### src/rtl/bist_pattern_misr.sv
// Built-in self-test engine: drives an 8-bit LFSR pattern stream into a data-path block
// and folds its responses into an 8-bit MISR signature that is checked against a golden value.
module bist_pattern_misr #(
  parameter logic [7:0] SEED = 8'hA5,
  parameter int         NPAT = 256,
  parameter int         LAT  = 1
) (
  input  logic       clk,
  input  logic       rst,
  input  logic       start,
  input  logic [7:0] golden,
  input  logic [7:0] i_resp,
  output logic [7:0] o_data,
  output logic       busy,
  output logic       done,
  output logic [7:0] signature,
  output logic       pass
);

  generate
    if (SEED == 8'h00) begin : g_bad_seed
      $error("bist_pattern_misr: SEED must be nonzero");
    end
    if (NPAT < 1 || NPAT > 65535) begin : g_bad_npat
      $error("bist_pattern_misr: NPAT out of range 1..65535");
    end
    if (LAT < 0 || LAT > 15) begin : g_bad_lat
      $error("bist_pattern_misr: LAT out of range 0..15");
    end
  endgenerate

  localparam logic [15:0] NPAT_W  = 16'(NPAT);
  localparam logic [15:0] NPAT_M1 = 16'(NPAT - 1);
  localparam logic [3:0]  LAT_W   = 4'(LAT);

  typedef enum logic [1:0] {IDLE, DRIVE, DRAIN, DONE} state_t;

  state_t      state;
  logic [15:0] pat_cnt;
  logic [15:0] rsp_cnt;
  logic [3:0]  lat_cnt;

  logic        cmp_en;
  logic        last_rsp;
  logic [7:0]  sig_next;

  function automatic logic [7:0] lfsr_next(input logic [7:0] q);
    return {q[6:0], q[7] ^ q[5] ^ q[4] ^ q[3]};
  endfunction

  function automatic logic [7:0] misr_next(input logic [7:0] s, input logic [7:0] r);
    return {s[6:0], s[7] ^ s[5] ^ s[4] ^ s[3]} ^ r;
  endfunction

  // The compaction window opens LAT cycles after DRIVE entry and closes after NPAT samples.
  always_comb begin
    cmp_en   = 1'b0;
    last_rsp = 1'b0;
    sig_next = signature;
    if ((state == DRIVE || state == DRAIN) && lat_cnt == LAT_W && rsp_cnt != NPAT_W) begin
      cmp_en   = 1'b1;
      sig_next = misr_next(signature, i_resp);
      last_rsp = (rsp_cnt == NPAT_M1);
    end
  end

  always_ff @(posedge clk) begin
    if (rst) begin
      state     <= IDLE;
      o_data    <= SEED;
      signature <= 8'h00;
      busy      <= 1'b0;
      done      <= 1'b0;
      pass      <= 1'b0;
      pat_cnt   <= 16'd0;
      rsp_cnt   <= 16'd0;
      lat_cnt   <= 4'd0;
    end else begin
      case (state)
        IDLE, DONE: begin
          if (start) begin
            state     <= DRIVE;
            o_data    <= SEED;
            signature <= 8'h00;
            pass      <= 1'b0;
            busy      <= 1'b1;
            done      <= 1'b0;
            pat_cnt   <= 16'd0;
            rsp_cnt   <= 16'd0;
            lat_cnt   <= 4'd0;
          end
        end
        DRIVE, DRAIN: begin
          o_data    <= lfsr_next(o_data);
          signature <= sig_next;
          if (cmp_en) rsp_cnt <= rsp_cnt + 16'd1;
          if (lat_cnt != LAT_W) lat_cnt <= lat_cnt + 4'd1;
          if (state == DRIVE) begin
            pat_cnt <= pat_cnt + 16'd1;
            if (pat_cnt == NPAT_M1 && LAT != 0) state <= DRAIN;
          end
          // With LAT=0 the final sample lands in the last DRIVE cycle, so DRAIN is skipped.
          if (last_rsp) begin
            state <= DONE;
            busy  <= 1'b0;
            done  <= 1'b1;
            pass  <= (sig_next == golden);
          end
        end
        default: state <= IDLE;
      endcase
    end
  end

endmodule

### config.mk
export PLATFORM = ihp-sg13g2
export DESIGN_NAME = bist_pattern_misr
export DESIGN_NICKNAME = d
export VERILOG_FILES = /design/src/rtl/bist_pattern_misr.sv
export SDC_FILE = /design/constraint.sdc
export NUM_CORES = 1
export LEC_CHECK = 0
export ABC_AREA = 1
export ABC_CLOCK_PERIOD_IN_PS = 2500
export BUFFER_PORTS_ARGS = -buffer_cell sg13g2_buf_4
export CAP_MARGIN = 20
export CORE_MARGIN = 17
export CORE_UTILIZATION = 45
export CTS_BUF_LIST = sg13g2_buf_2 sg13g2_buf_4 sg13g2_buf_8
export CTS_CLUSTER_SIZE = 6
export DETAILED_ROUTE_END_ITERATION = 16
export PLACE_DENSITY = 0.63
export SLEW_MARGIN = 20
export SYNTH_ARGS = -nofsm -noshare
export SYNTH_HDL_FRONTEND = slang
export SYNTH_SLANG_ARGS = --single-unit
### constraint.sdc
create_clock -name clk -period 2.5 [get_ports clk]
set_input_delay 0.5 -clock clk [delete_from_list [all_inputs] [get_ports clk]]
set_output_delay 0.5 -clock clk [all_outputs]
set_load 0.02 [all_outputs]
### ihp-sg13g2_excerpts/config.mk
# Some lines of ihp-sg13g2/config.mk
# The design's config.mk overrides what is set with ?=.
export DONT_USE_CELLS += \
sg13g2_lgcp_1 \
sg13g2_sighold \
sg13g2_slgcp_1 \
sg13g2_dfrbp_2
export IO_PLACER_V ?= Metal2
export IO_PLACER_H ?= Metal3
export CORE_MARGIN ?= 17.5
export PLACE_DENSITY ?= 0.65
export MIN_ROUTING_LAYER    ?= Metal2
export MAX_ROUTING_LAYER    ?= Metal5
### ihp-sg13g2_excerpts/tech.lef
# Some lines of ihp-sg13g2/lef/sg13g2_tech.lef
LAYER Metal2
  TYPE ROUTING ;
  DIRECTION VERTICAL ;
  PITCH 0.48 ;
  WIDTH 0.20 ;
END Metal2
LAYER Metal3
  TYPE ROUTING ;
  DIRECTION HORIZONTAL ;
  PITCH 0.42 ;
  WIDTH 0.20 ;
END Metal3
LAYER Metal4
  TYPE ROUTING ;
  DIRECTION VERTICAL ;
  PITCH 0.48 ;
  WIDTH 0.20 ;
END Metal4
LAYER Metal5
  TYPE ROUTING ;
  DIRECTION HORIZONTAL ;
  PITCH 0.42 ;
  WIDTH 0.20 ;
END Metal5
# Some lines of ihp-sg13g2/lef/sg13g2_stdcell.lef
SITE CoreSite
  CLASS CORE ;
  SIZE 0.48 BY 3.78 ;
END CoreSite
### ihp-sg13g2_excerpts/setRC.tcl
# Some lines of ihp-sg13g2/setRC.tcl
# kohm/um and pF/um, for estimates until the routed wires are extracted.
set_layer_rc -layer Metal2 -resistance 2.53519E-03 -capacitance 1.69121E-04
set_layer_rc -layer Metal3 -resistance 1.54329E-03 -capacitance 1.82832E-04
set_layer_rc -layer Metal4 -resistance 6.31424E-04 -capacitance 1.66454E-04
set_layer_rc -layer Metal5 -resistance 6.84051E-04 -capacitance 8.57431E-05
set_wire_rc -signal -resistance 2.07259E-03 -capacitance 1.73072E-04
set_wire_rc -clock -resistance 2.48603E-03 -capacitance 1.44812E-04
### ihp-sg13g2_excerpts/cells.lib
/* Excerpt of the cell library that the flow read, with its values unchanged. Cells: for some kinds
   of gate, the type with the most instances after synthesis of the first run. It also covers part
   of the worst setup path after synthesis of the first run. Delay tables are given for some arcs of
   that path. Other cells, attributes and tables are omitted. */
/* ihp-sg13g2/lib/sg13g2_stdcell_typ_1p20V_25C.lib */
library (sg13g2_stdcell_typ_1p20V_25C) {
  delay_model : table_lookup;
  capacitive_load_unit (1,pf);
  leakage_power_unit : "1pW";
  time_unit : "1ns";
  voltage_unit : "1V";
  input_threshold_pct_fall : 50;
  input_threshold_pct_rise : 50;
  nom_temperature : 25;
  nom_voltage : 1.2;
  output_threshold_pct_fall : 50;
  output_threshold_pct_rise : 50;
  slew_lower_threshold_pct_fall : 20;
  slew_lower_threshold_pct_rise : 20;
  slew_upper_threshold_pct_fall : 80;
  slew_upper_threshold_pct_rise : 80;
  operating_conditions (sg13g2_stdcell_typ_1p20V_25C) {
    process : 1;
    temperature : 25;
    voltage : 1.2;
  }
  lu_table_template (TIMING_DELAY_7x7ds1) {
    variable_1 : input_net_transition;
    variable_2 : total_output_net_capacitance;
  }
  cell (sg13g2_a21oi_1) {
    area : 9.072;
    cell_leakage_power : 114.477;
    pin (Y) {
      direction : "output";
      function : "!((A1*A2)+B1)";
    }
    pin (A1) {
      direction : "input";
      capacitance : 0.00301392;
    }
    pin (A2) {
      direction : "input";
      capacitance : 0.00304949;
    }
    pin (B1) {
      direction : "input";
      capacitance : 0.00287829;
    }
  }
  cell (sg13g2_dfrbpq_1) {
    area : 48.9888;
    cell_leakage_power : 510.516;
    pin (Q) {
      direction : "output";
      function : "IQ";
      timing () {
        related_pin : "CLK";
        timing_sense : non_unate;
        timing_type : rising_edge;
        cell_rise (TIMING_DELAY_7x7ds1) {
          index_1 ("0.0186, 0.0966, 0.174, 0.3294, 0.6408, 1.263, 2.5074");
          index_2 ("0.001, 0.0234, 0.039, 0.0648, 0.108, 0.18, 0.3");
          values ( \
            "0.156312, 0.221556, 0.264872, 0.336742, 0.456284, 0.655461, 0.98727", \
            "0.193883, 0.259702, 0.303134, 0.374646, 0.494267, 0.693571, 1.02603", \
            "0.219552, 0.28525, 0.328671, 0.400172, 0.519756, 0.718981, 1.05283", \
            "0.258003, 0.323679, 0.367198, 0.438686, 0.558207, 0.75734, 1.0894", \
            "0.313349, 0.378983, 0.422406, 0.494019, 0.613563, 0.812697, 1.14462", \
            "0.389671, 0.455303, 0.498808, 0.570266, 0.689911, 0.889149, 1.22102", \
            "0.492522, 0.55849, 0.601935, 0.673454, 0.793027, 0.992345, 1.32417" \
          );
        }
      }
    }
    pin (CLK) {
      direction : "input";
      capacitance : 0.00276968;
    }
    pin (D) {
      direction : "input";
      capacitance : 0.00141962;
    }
    pin (RESET_B) {
      direction : "input";
      capacitance : 0.00508666;
    }
    ff (IQ,IQN) {
      clear : "RESET_B'";
      clocked_on : "CLK";
      next_state : "D";
    }
  }
  cell (sg13g2_inv_1) {
    area : 5.4432;
    cell_leakage_power : 63.0032;
    pin (Y) {
      direction : "output";
      function : "!(A)";
    }
    pin (A) {
      direction : "input";
      capacitance : 0.00286745;
    }
  }
  cell (sg13g2_nand2_1) {
    area : 7.2576;
    cell_leakage_power : 81.2456;
    pin (Y) {
      direction : "output";
      function : "!(A*B)";
      timing () {
        related_pin : "A";
        timing_sense : negative_unate;
        timing_type : combinational;
        cell_fall (TIMING_DELAY_7x7ds1) {
          index_1 ("0.0186, 0.0966, 0.174, 0.3294, 0.6408, 1.263, 2.5074");
          index_2 ("0.001, 0.0234, 0.039, 0.0648, 0.108, 0.18, 0.3");
          values ( \
            "0.0301493, 0.124142, 0.187883, 0.29313, 0.469409, 0.762919, 1.25192", \
            "0.0529312, 0.165599, 0.230177, 0.335584, 0.511926, 0.805905, 1.2946", \
            "0.0657727, 0.201198, 0.27019, 0.377409, 0.55381, 0.84744, 1.33675", \
            "0.083334, 0.257155, 0.338092, 0.455491, 0.636576, 0.930417, 1.41947", \
            "0.108238, 0.339725, 0.442995, 0.58445, 0.789091, 1.09727, 1.58804", \
            "0.142924, 0.458353, 0.594399, 0.778627, 1.03151, 1.38982, 1.91688", \
            "0.191579, 0.617376, 0.80621, 1.05328, 1.38733, 1.84044, 2.47157" \
          );
        }
      }
    }
    pin (A) {
      direction : "input";
      capacitance : 0.00288593;
    }
    pin (B) {
      direction : "input";
      capacitance : 0.00297812;
    }
  }
  cell (sg13g2_nor2_1) {
    area : 7.2576;
    cell_leakage_power : 82.9235;
    pin (Y) {
      direction : "output";
      function : "!(A+B)";
    }
    pin (A) {
      direction : "input";
      capacitance : 0.00304068;
    }
    pin (B) {
      direction : "input";
      capacitance : 0.00291906;
    }
  }
  cell (sg13g2_nor2_2) {
    area : 10.8864;
    pin (Y) {
      direction : "output";
      function : "!(A+B)";
      timing () {
        related_pin : "B";
        timing_sense : negative_unate;
        timing_type : combinational;
        cell_fall (TIMING_DELAY_7x7ds1) {
          index_1 ("0.0186, 0.0966, 0.174, 0.3294, 0.6408, 1.263, 2.5074");
          index_2 ("0.001, 0.0234, 0.039, 0.0648, 0.108, 0.18, 0.3");
          values ( \
            "0.0197571, 0.0476104, 0.0650549, 0.0937577, 0.141823, 0.221673, 0.354802", \
            "0.0386333, 0.0870498, 0.10944, 0.141944, 0.191559, 0.271936, 0.405015", \
            "0.0485818, 0.112864, 0.141504, 0.180362, 0.23623, 0.320312, 0.454285", \
            "0.060578, 0.150354, 0.188545, 0.239802, 0.308881, 0.40617, 0.549165", \
            "0.0757694, 0.202549, 0.257308, 0.327136, 0.420615, 0.5438, 0.714947", \
            "0.0931214, 0.270547, 0.349765, 0.451501, 0.580804, 0.751288, 0.973879", \
            "0.108972, 0.352664, 0.46555, 0.612956, 0.803258, 1.04346, 1.35258" \
          );
        }
      }
    }
    pin (A) {
      direction : "input";
      capacitance : 0.00580332;
    }
    pin (B) {
      direction : "input";
      capacitance : 0.00560432;
    }
  }
}
Use of the excerpt's cells after synthesis of the first run --
Cells by type:
- nand2_1 | count 73, total area 529.8 um^2
- nor2_1 | count 58, total area 420.9 um^2
- dfrbpq_1 | count 57, total area 2792.4 um^2
- inv_1 | count 44, total area 239.5 um^2
- a21oi_1 | count 26, total area 235.9 um^2
- nor2_2 | count 2, total area 21.8 um^2
- types not in the excerpt (19) | count 123, total area 1271.7 um^2
- total | count 383, total area 5512.0 um^2

Slew, load and delay along the worst setup path after synthesis of the first run --
No wires, ideal clock.
Start of the path: kind register -> register, launch clock arrival 0.0000 ns
Arcs:
- dfrbpq_1 | timing arc CLK -> Q, edge in and out rise -> rise, slew at the input 0.0000 ns, load capacitance 0.0149 pF, arc delay 0.1878 ns, arrival at the output 0.1878 ns
- xor2_1 | timing arc A -> X, edge in and out rise -> rise, slew at the input 0.0706 ns, load capacitance 0.0326 pF, arc delay 0.2834 ns, arrival at the output 0.4712 ns
- nor2_2 | timing arc B -> Y, edge in and out rise -> fall, slew at the input 0.2941 ns, load capacitance 0.0219 pF, arc delay 0.1363 ns, arrival at the output 0.6075 ns
- a21oi_2 | timing arc B1 -> Y, edge in and out fall -> rise, slew at the input 0.0976 ns, load capacitance 0.0148 pF, arc delay 0.1105 ns, arrival at the output 0.7180 ns
- nand4_1 | timing arc A -> Y, edge in and out rise -> fall, slew at the input 0.0969 ns, load capacitance 0.0136 pF, arc delay 0.1884 ns, arrival at the output 0.9064 ns
- nor3_2 | timing arc C -> Y, edge in and out fall -> rise, slew at the input 0.1878 ns, load capacitance 0.0089 pF, arc delay 0.1259 ns, arrival at the output 1.0323 ns
- nand2_1 | timing arc A -> Y, edge in and out rise -> fall, slew at the input 0.1155 ns, load capacitance 0.0083 pF, arc delay 0.0944 ns, arrival at the output 1.1268 ns
- nor2_2 | timing arc B -> Y, edge in and out fall -> rise, slew at the input 0.0741 ns, load capacitance 0.0181 pF, arc delay 0.1052 ns, arrival at the output 1.2320 ns
- nand2_2 | timing arc A -> Y, edge in and out rise -> fall, slew at the input 0.0983 ns, load capacitance 0.0085 pF, arc delay 0.0689 ns, arrival at the output 1.3008 ns
- nand2_1 | timing arc A -> Y, edge in and out fall -> rise, slew at the input 0.0513 ns, load capacitance 0.0029 pF, arc delay 0.0378 ns, arrival at the output 1.3386 ns
- nand2_1 | timing arc A -> Y, edge in and out rise -> fall, slew at the input 0.0290 ns, load capacitance 0.0028 pF, arc delay 0.0411 ns, arrival at the output 1.3798 ns
- nor2_1 | timing arc B -> Y, edge in and out fall -> rise, slew at the input 0.0540 ns, load capacitance 0.0014 pF, arc delay 0.0483 ns, arrival at the output 1.4281 ns
End of the path: arrival time 1.4281 ns, required time 2.3784 ns, setup slack 0.9503 ns

==> results by group, run 1 <==
Setup path
  – R2R Path End: rsp_cnt[12]$_SDFFE_PP0P_
  – Crit-path cells: xor2_1 -> nand2_1 -> a21oi_2 -> buf_1 -> nor2_1 -> nor3_2 -> nand2_1 -> nor3_1 -> o21ai_1 -> nor2b_1
  – Reg-to-reg slack, setup: 640 ps
  – Critical Path End Type: register
  – R2R depth: 10
  – Crit path largest cell delay: 330 ps
  – Worst-path maximum fanout: 8
  – CP dominant cell by count: nand2_1
  – CP max stage cell: xor2_1
  – CP startpoint kind: register
  – Data required, critical path: 2700 ps
  – Critical register-to-register path startpoint: state[0]$_SDFFE_PP0P_
  – WP data arrival: 2060 ps
  – Crit Path Category: register to register

Final layout
  – Most common cell after layout, fill and taps aside: nand2_1
  – Commonest cells after routing, fill and taps aside: nand2_1, nor2_1, dfrbpq_1, tiehi, inv_1
  – Layout Nets: 520
  – Share of post-route cells with drive strength above 1: 12.1%
  – Ant. Diodes: 0
  – Area growth, synth to finish: 25.7%
  – Final core utilization: 59.6%

Clock tree
  – Worst skew pair latency: 330 ps
  – CTS buffer count: 17
  – Clock Path Buffers: 2
  – Root Buffer: buf_4
  – Clock transition at path regs: 30 ps
  – # hold bufs at CTS: 0
  – CTS tree: done
  – H-tree lvl count: 4
  – Resize count post-CTS: 0
  – Post-CTS setup buffer count: 0
  – Clk sinks: 57

Global routing
  – Total Routing Usage GR: 6.56%
  – Antenna violations before repair: 0
  – Vias in the first global route: 2,638
  – Global-route wire length before repair: 15,600 um
  – Grt total ovfl: 0
  – Largest net degree at the start of global routing: 17

Logic synthesis
  – Synth Register Bits: 57
  – Area leader, netlist: dfrbpq_1
  – Gate Count Post-Synth: 383
  – Sequential share of the synthesized area: 50.7%
  – Synthesized area per cell: 14.4 um2
  – Top_reg_cell synth: dfrbpq_1
  – Post-synth top area share: 50.7%
  – Warnings from Yosys: 1
  – Post-synthesis cell area: 0.00551 mm2
  – Cell variety after synth: 25
  – Dominant cells by area after synthesis: dfrbpq_1, nand2_1, nor2_1

Route
  – Routed wire length: 9600 um
  – Post-DR wirelength/cell: 19.0 um
  – DRT iter0 DRCs: 172
  – Vias per cell: 5.26
  – First drt pass iteration count: 4
  – DR DRC count: 0
  – Vias post-DR: 2,663
  – Final ANT Viol Nets: 0

STA
  – Slew @ Worst Pin: 369 ps
  – Max-fanout violation count: 1
  – Final Slew Violations: 0
  – Fmax: 538 MHz
  – Final Hold Fails: 0
  – Hold slack: 301 ps
  – Final setup TNS: 0 ps
  – Setup-failing EPs final: 0
  – Crit path time final: 1860 ps
  – Slew headroom: 85.3%
  – Period utilisation layout: 74.3%
  – Unrepaired setup endpoints after global routing: false
  – Clock skew: 3.05 ps

Floorplanning
  – Core footprint: 0.0116 mm2
  – Initial Util: 47.4%
  – Rows: 28
  – Well tap count: 0
  – Die Y: 145 um
  – Chip Width: 145 um
  – Die Area: 0.0209 mm2
  – # IOs: 38

Pwr
  – Cell area power density: 421 mW/mm2
  – VDD IR-drop max: 12,100 uV
  – Lkg Pwr: 326 nW

Hold path
  – Hold WC Path Type: register to register
  – Hold Crit Start: done$_SDFFE_PP0P_
  – Hold path depth: 2
  – WHS Endpoint: done$_SDFFE_PP0P_

Place
  – GPL Wtd Cong: 0.477
  – Port Buffers: 37
  – Final HPWL DP: 7560 um

Run
  – MaxCap Viol Count: 0

Run status
  – Failing checks: max-fanout violations
  – Status: complete, but fails checks
[power by group]
| part | switching [mW] | internal [mW] |
|---|---|---|
| Combinational | 0.447 | 0.254 |
| Clock | 0.273 | 0.489 |
| Sequential | 0.0657 | 1.39 |
| Total | 0.785 | 2.13 |
[sequential cells by signal, summed over array words and instances, names as in the netlist, 2 cells and up]
register and flops:
o_data 8, rsp_cnt 16, pat_cnt 16, state 2, lat_cnt 4, signature 8
[layout make-up]
type | count | area, um2
Fill cell | 640 | 4700
Sequential cell | 57 | 2790
Inverter | 44 | 240
Timing Repair Buffer | 50 | 631
Clock inverter | 7 | 38.1
Multi-Input combinational cell | 274 | 2420
Clock buffer | 17 | 392
Tie cell | 57 | 414
[through the flow]
| stage | cells | power, mW | instance area [um2] | worst slack [ps] |
|---|---|---|---|---|
| floorplan | 439 | 1.90 | 5920 | 950 |
| global placement | 482 | 2.16 | 6500 | 749 |
| detailed placement | 482 | 2.17 | 6500 | 668 |
| CTS | 506 | 2.95 | 6930 | 639 |
| global route | 506 | 3.08 | 6930 | 399 |
| finish | 506 | 2.92 | 6930 | 643 |
[Yosys cell counts, types with 3 or more instances]
master and n:
a22oi_1 4, nand2b_1 11, nand4_1 3, inv_1 44, nor2_1 58, nand3_1 18
dfrbpq_1 57, nand2_1 73, nor2b_1 6, o21ai_1 11, buf_1 7, a21oi_1 26
xnor2_1 19, nor3_1 30
[kinds of logic (layout without fill, tap and decap cells)]
group	Yosys count	in the layout	synth area share, %
flip-flops	57	57	50.7
AND/OR/NAND/NOR	210	210	31.0
other	1	57	0.132
XOR/XNOR	21	21	5.53
buffers and inverters	51	118	5.27
AO/OA/AOI/OAI	43	43	7.40
[metal layers]
metal / routed length [um] / track usage [%]
Metal5: 0 / 0
Metal4: 252 / 0
Metal3: 4180 / 10.4
Metal2: 5170 / 16.5
[worst max-delay path: cells and delay by family (launching register included)]
family / cells / cell delay (ps)
compound gates: 2 / 200
xor+xnor: 1 / 330
buf+inv: 1 / 160
flops: 1 / 210
simple gates: 6 / 830
[worst max path at each step]
stage | from | endpoint | slack, ps
after global routing | state[0]$_SDFFE_PP0P_ | rsp_cnt[12]$_SDFFE_PP0P_ | 400
after floorplan | state[0]$_SDFFE_PP0P_ | pat_cnt[15]$_SDFFE_PP0P_ | 950
after detailed placement | state[0]$_SDFFE_PP0P_ | rsp_cnt[12]$_SDFFE_PP0P_ | 670
after global placement | state[0]$_SDFFE_PP0P_ | rsp_cnt[12]$_SDFFE_PP0P_ | 750
after CTS | state[0]$_SDFFE_PP0P_ | rsp_cnt[12]$_SDFFE_PP0P_ | 640
final | state[0]$_SDFFE_PP0P_ | rsp_cnt[12]$_SDFFE_PP0P_ | 640
Power figures use the tool's default switching activity.
==> inputs of run 2 (changes only) <==
--- a/config.mk
+++ b/config.mk
@@ -6,7 +6,7 @@
 export NUM_CORES = 1
 export LEC_CHECK = 0
 export ABC_AREA = 1
-export ABC_CLOCK_PERIOD_IN_PS = 2500
+export ABC_CLOCK_PERIOD_IN_PS = 1900
 export BUFFER_PORTS_ARGS = -buffer_cell sg13g2_buf_4
 export CAP_MARGIN = 20
 export CORE_MARGIN = 17
==> constraint.sdc (replaced) <==
create_clock -name clk -period 1.9 [get_ports clk]
set_input_delay 0.38 -clock clk [delete_from_list [all_inputs] [get_ports clk]]
set_output_delay 0.38 -clock clk [all_outputs]
set_load 0.02 [all_outputs]
==> run 2 against run 1 <==
Effect of this change:
- the flow still finishes with violations (max-fanout violations)
- clock power up 33%
- sequential share of layout area shrank 0.25 points
- worst setup slack lost 410 ps
- final area grew 0.63%
- cell count rose by 1.2%
- flip-flop and latch count unchanged
- utilization rose by 0.37 points
- non-clock buffer count increased by 6
- hold slack worse by 99 ps
- critical path depth is 2 higher
- clock-buffer cell count is the same
==> results by group, run 2 (same netlist as run 1, synthesis figures left out) <==
STA
  – Hold slack: 202 ps
  – Fmax: 601 MHz
  – Final Slew Violations: 0
  – Final Hold Fails: 0
  – Setup-failing EPs final: 0
  – Max-fanout violation count: 1
  – Clock skew: 1.95 ps
  – Slew headroom: 90.3%
  – Crit path time final: 1660 ps
  – Final setup TNS: 0 ps
  – Slew @ Worst Pin: 243 ps
  – Unrepaired setup endpoints after global routing: false
  – Period utilisation layout: 87.5%

Global routing
  – Grt total ovfl: 0
  – Vias in the first global route: 2,664
  – Largest net degree at the start of global routing: 17
  – Total Routing Usage GR: 6.63%
  – Global-route wire length before repair: 16,100 um
  – Antenna violations before repair: 0

Final layout
  – Most common cell after layout, fill and taps aside: nand2_1
  – Layout Nets: 526
  – Share of post-route cells with drive strength above 1: 11.9%
  – Ant. Diodes: 0
  – Commonest cells after routing, fill and taps aside: nand2_1, nor2_1, dfrbpq_1, tiehi, inv_1
  – Top flop regs: pat_cnt (16), rsp_cnt (16)
  – Area growth, synth to finish: 26.5%

Pwr
  – Logic pwr share: 24.8%
  – P_sw: 1.05 mW
  – Cell area power density: 557 mW/mm2
  – Flop pwr share: 49.3%
  – Design Power: 3.88 mW
  – Clock power share: 25.9%
  – P_int: 2.83 mW
  – Switching part of the total: 27.1%
  – Lkg Pwr: 322 nW
  – VDD IR-drop max: 14,500 uV

Floorplanning
  – Die Area: 0.0209 mm2
  – Core footprint: 0.0116 mm2
  – Rows: 28
  – Well tap count: 0
  – Die Y: 145 um
  – Initial Util: 47.4%
  – # IOs: 38
  – Chip Width: 145 um

Clock tree
  – Resize count post-CTS: 0
  – H-tree lvl count: 4
  – CTS tree: done
  – Post-CTS setup buffer count: 0
  – Clock Path Buffers: 2
  – CTS buffer count: 17
  – # hold bufs at CTS: 0
  – Worst skew pair latency: 330 ps
  – Clk sinks: 57
  – Clock transition at path regs: 30 ps
  – Root Buffer: buf_4

Route
  – Vias per cell: 5.18
  – Vias post-DR: 2,654
  – DR DRC count: 0
  – Final ANT Viol Nets: 0
  – Post-DR wirelength/cell: 18.8 um
  – Routed wire length: 9630 um
  – DRT iter0 DRCs: 168
  – First drt pass iteration count: 4

Setup path
  – Worst-path maximum fanout: 5
  – Critical Path End Type: register
  – CP startpoint kind: register
  – WP data arrival: 1870 ps
  – Data required, critical path: 2110 ps
  – Crit Path Category: register to register

Place
  – Final HPWL DP: 7580 um
  – GPL Wtd Cong: 0.474
  – Port Buffers: 37

Run status
  – Failing checks: max-fanout violations
  – Status: complete, but fails checks

Run
  – MaxCap Viol Count: 0

Hold path
  – Hold WC Path Type: input port to register
==> run 2: changes by cell type in the layout (fill, tap and decap cells not counted), sizes merged <==
cell,previous run,this run
buf,67,73
==> run 2: path summary, 6_finish.rpt <==
path / startpoint / to / slack [ps] / depth (start not counted)
setup / recovery: state[0]$_SDFFE_PP0P_ / pat_cnt[15]$_SDFFE_PP0P_ / 240 / 12
hold / removal: rst / rsp_cnt[1]$_SDFFE_PP0P_ / 200 / 2
setup reg to reg: state[0]$_SDFFE_PP0P_ / pat_cnt[15]$_SDFFE_PP0P_ / 240 / 12
hold reg to reg: done$_SDFFE_PP0P_ / done$_SDFFE_PP0P_ / 300 / 2
==> run 2: area by class of cell <==
class,count,area [um2]
Inverter,44,240
Tie cell,57,414
Fill cell,651,4660
Timing Repair Buffer,56,675
Multi-Input combinational cell,274,2420
Sequential cell,57,2790
Clock buffer,17,392
Clock inverter,7,38.1
==> run 2: layer usage <==
metal	vias to the layer above	routed length, um	GRT usage [%]
Metal5	-	0	0
Metal1	1472	-	-
Metal3	27	3850	9.64
Metal4	0	140	0.0873
Metal2	1155	5630	17.8
==> run 2: power by group through the flow <==
| stage | Sequential [mW] | Clock [mW] | Combinational, mW |
|---|---|---|---|
| detailed placement | 1.93 | 0 | 0.935 |
| finish | 1.91 | 1.01 | 0.963 |
| CTS | 1.92 | 1.02 | 0.942 |
| global placement | 1.93 | 0 | 0.926 |
| floorplan | 1.96 | 0 | 0.545 |
| global route | 1.93 | 1.08 | 1.09 |
==> run 2: per-stage QoR <==
step	cells	cell area, um2	utilization, %	worst slack, ps
floorplan	439	5920	-	350
global route	512	6970	59.9	51.4
CTS	508	6940	59.7	165
finish	512	6970	59.9	237
detailed placement	484	6510	56.0	184
global placement	484	6510	56.0	180
==> run 2: worst max-delay path: stages (launching register included) <==
cell and delay [ps]:
dfrbpq_1 210, xor2_1 200, buf_1 120, nor2_2 40, a21oi_2 110, nand4_1 250
nor3_2 150, nand2_1 110, nor2_2 130, nand2_2 80, nand2_1 50, nand2_1 50
nor2_1 50
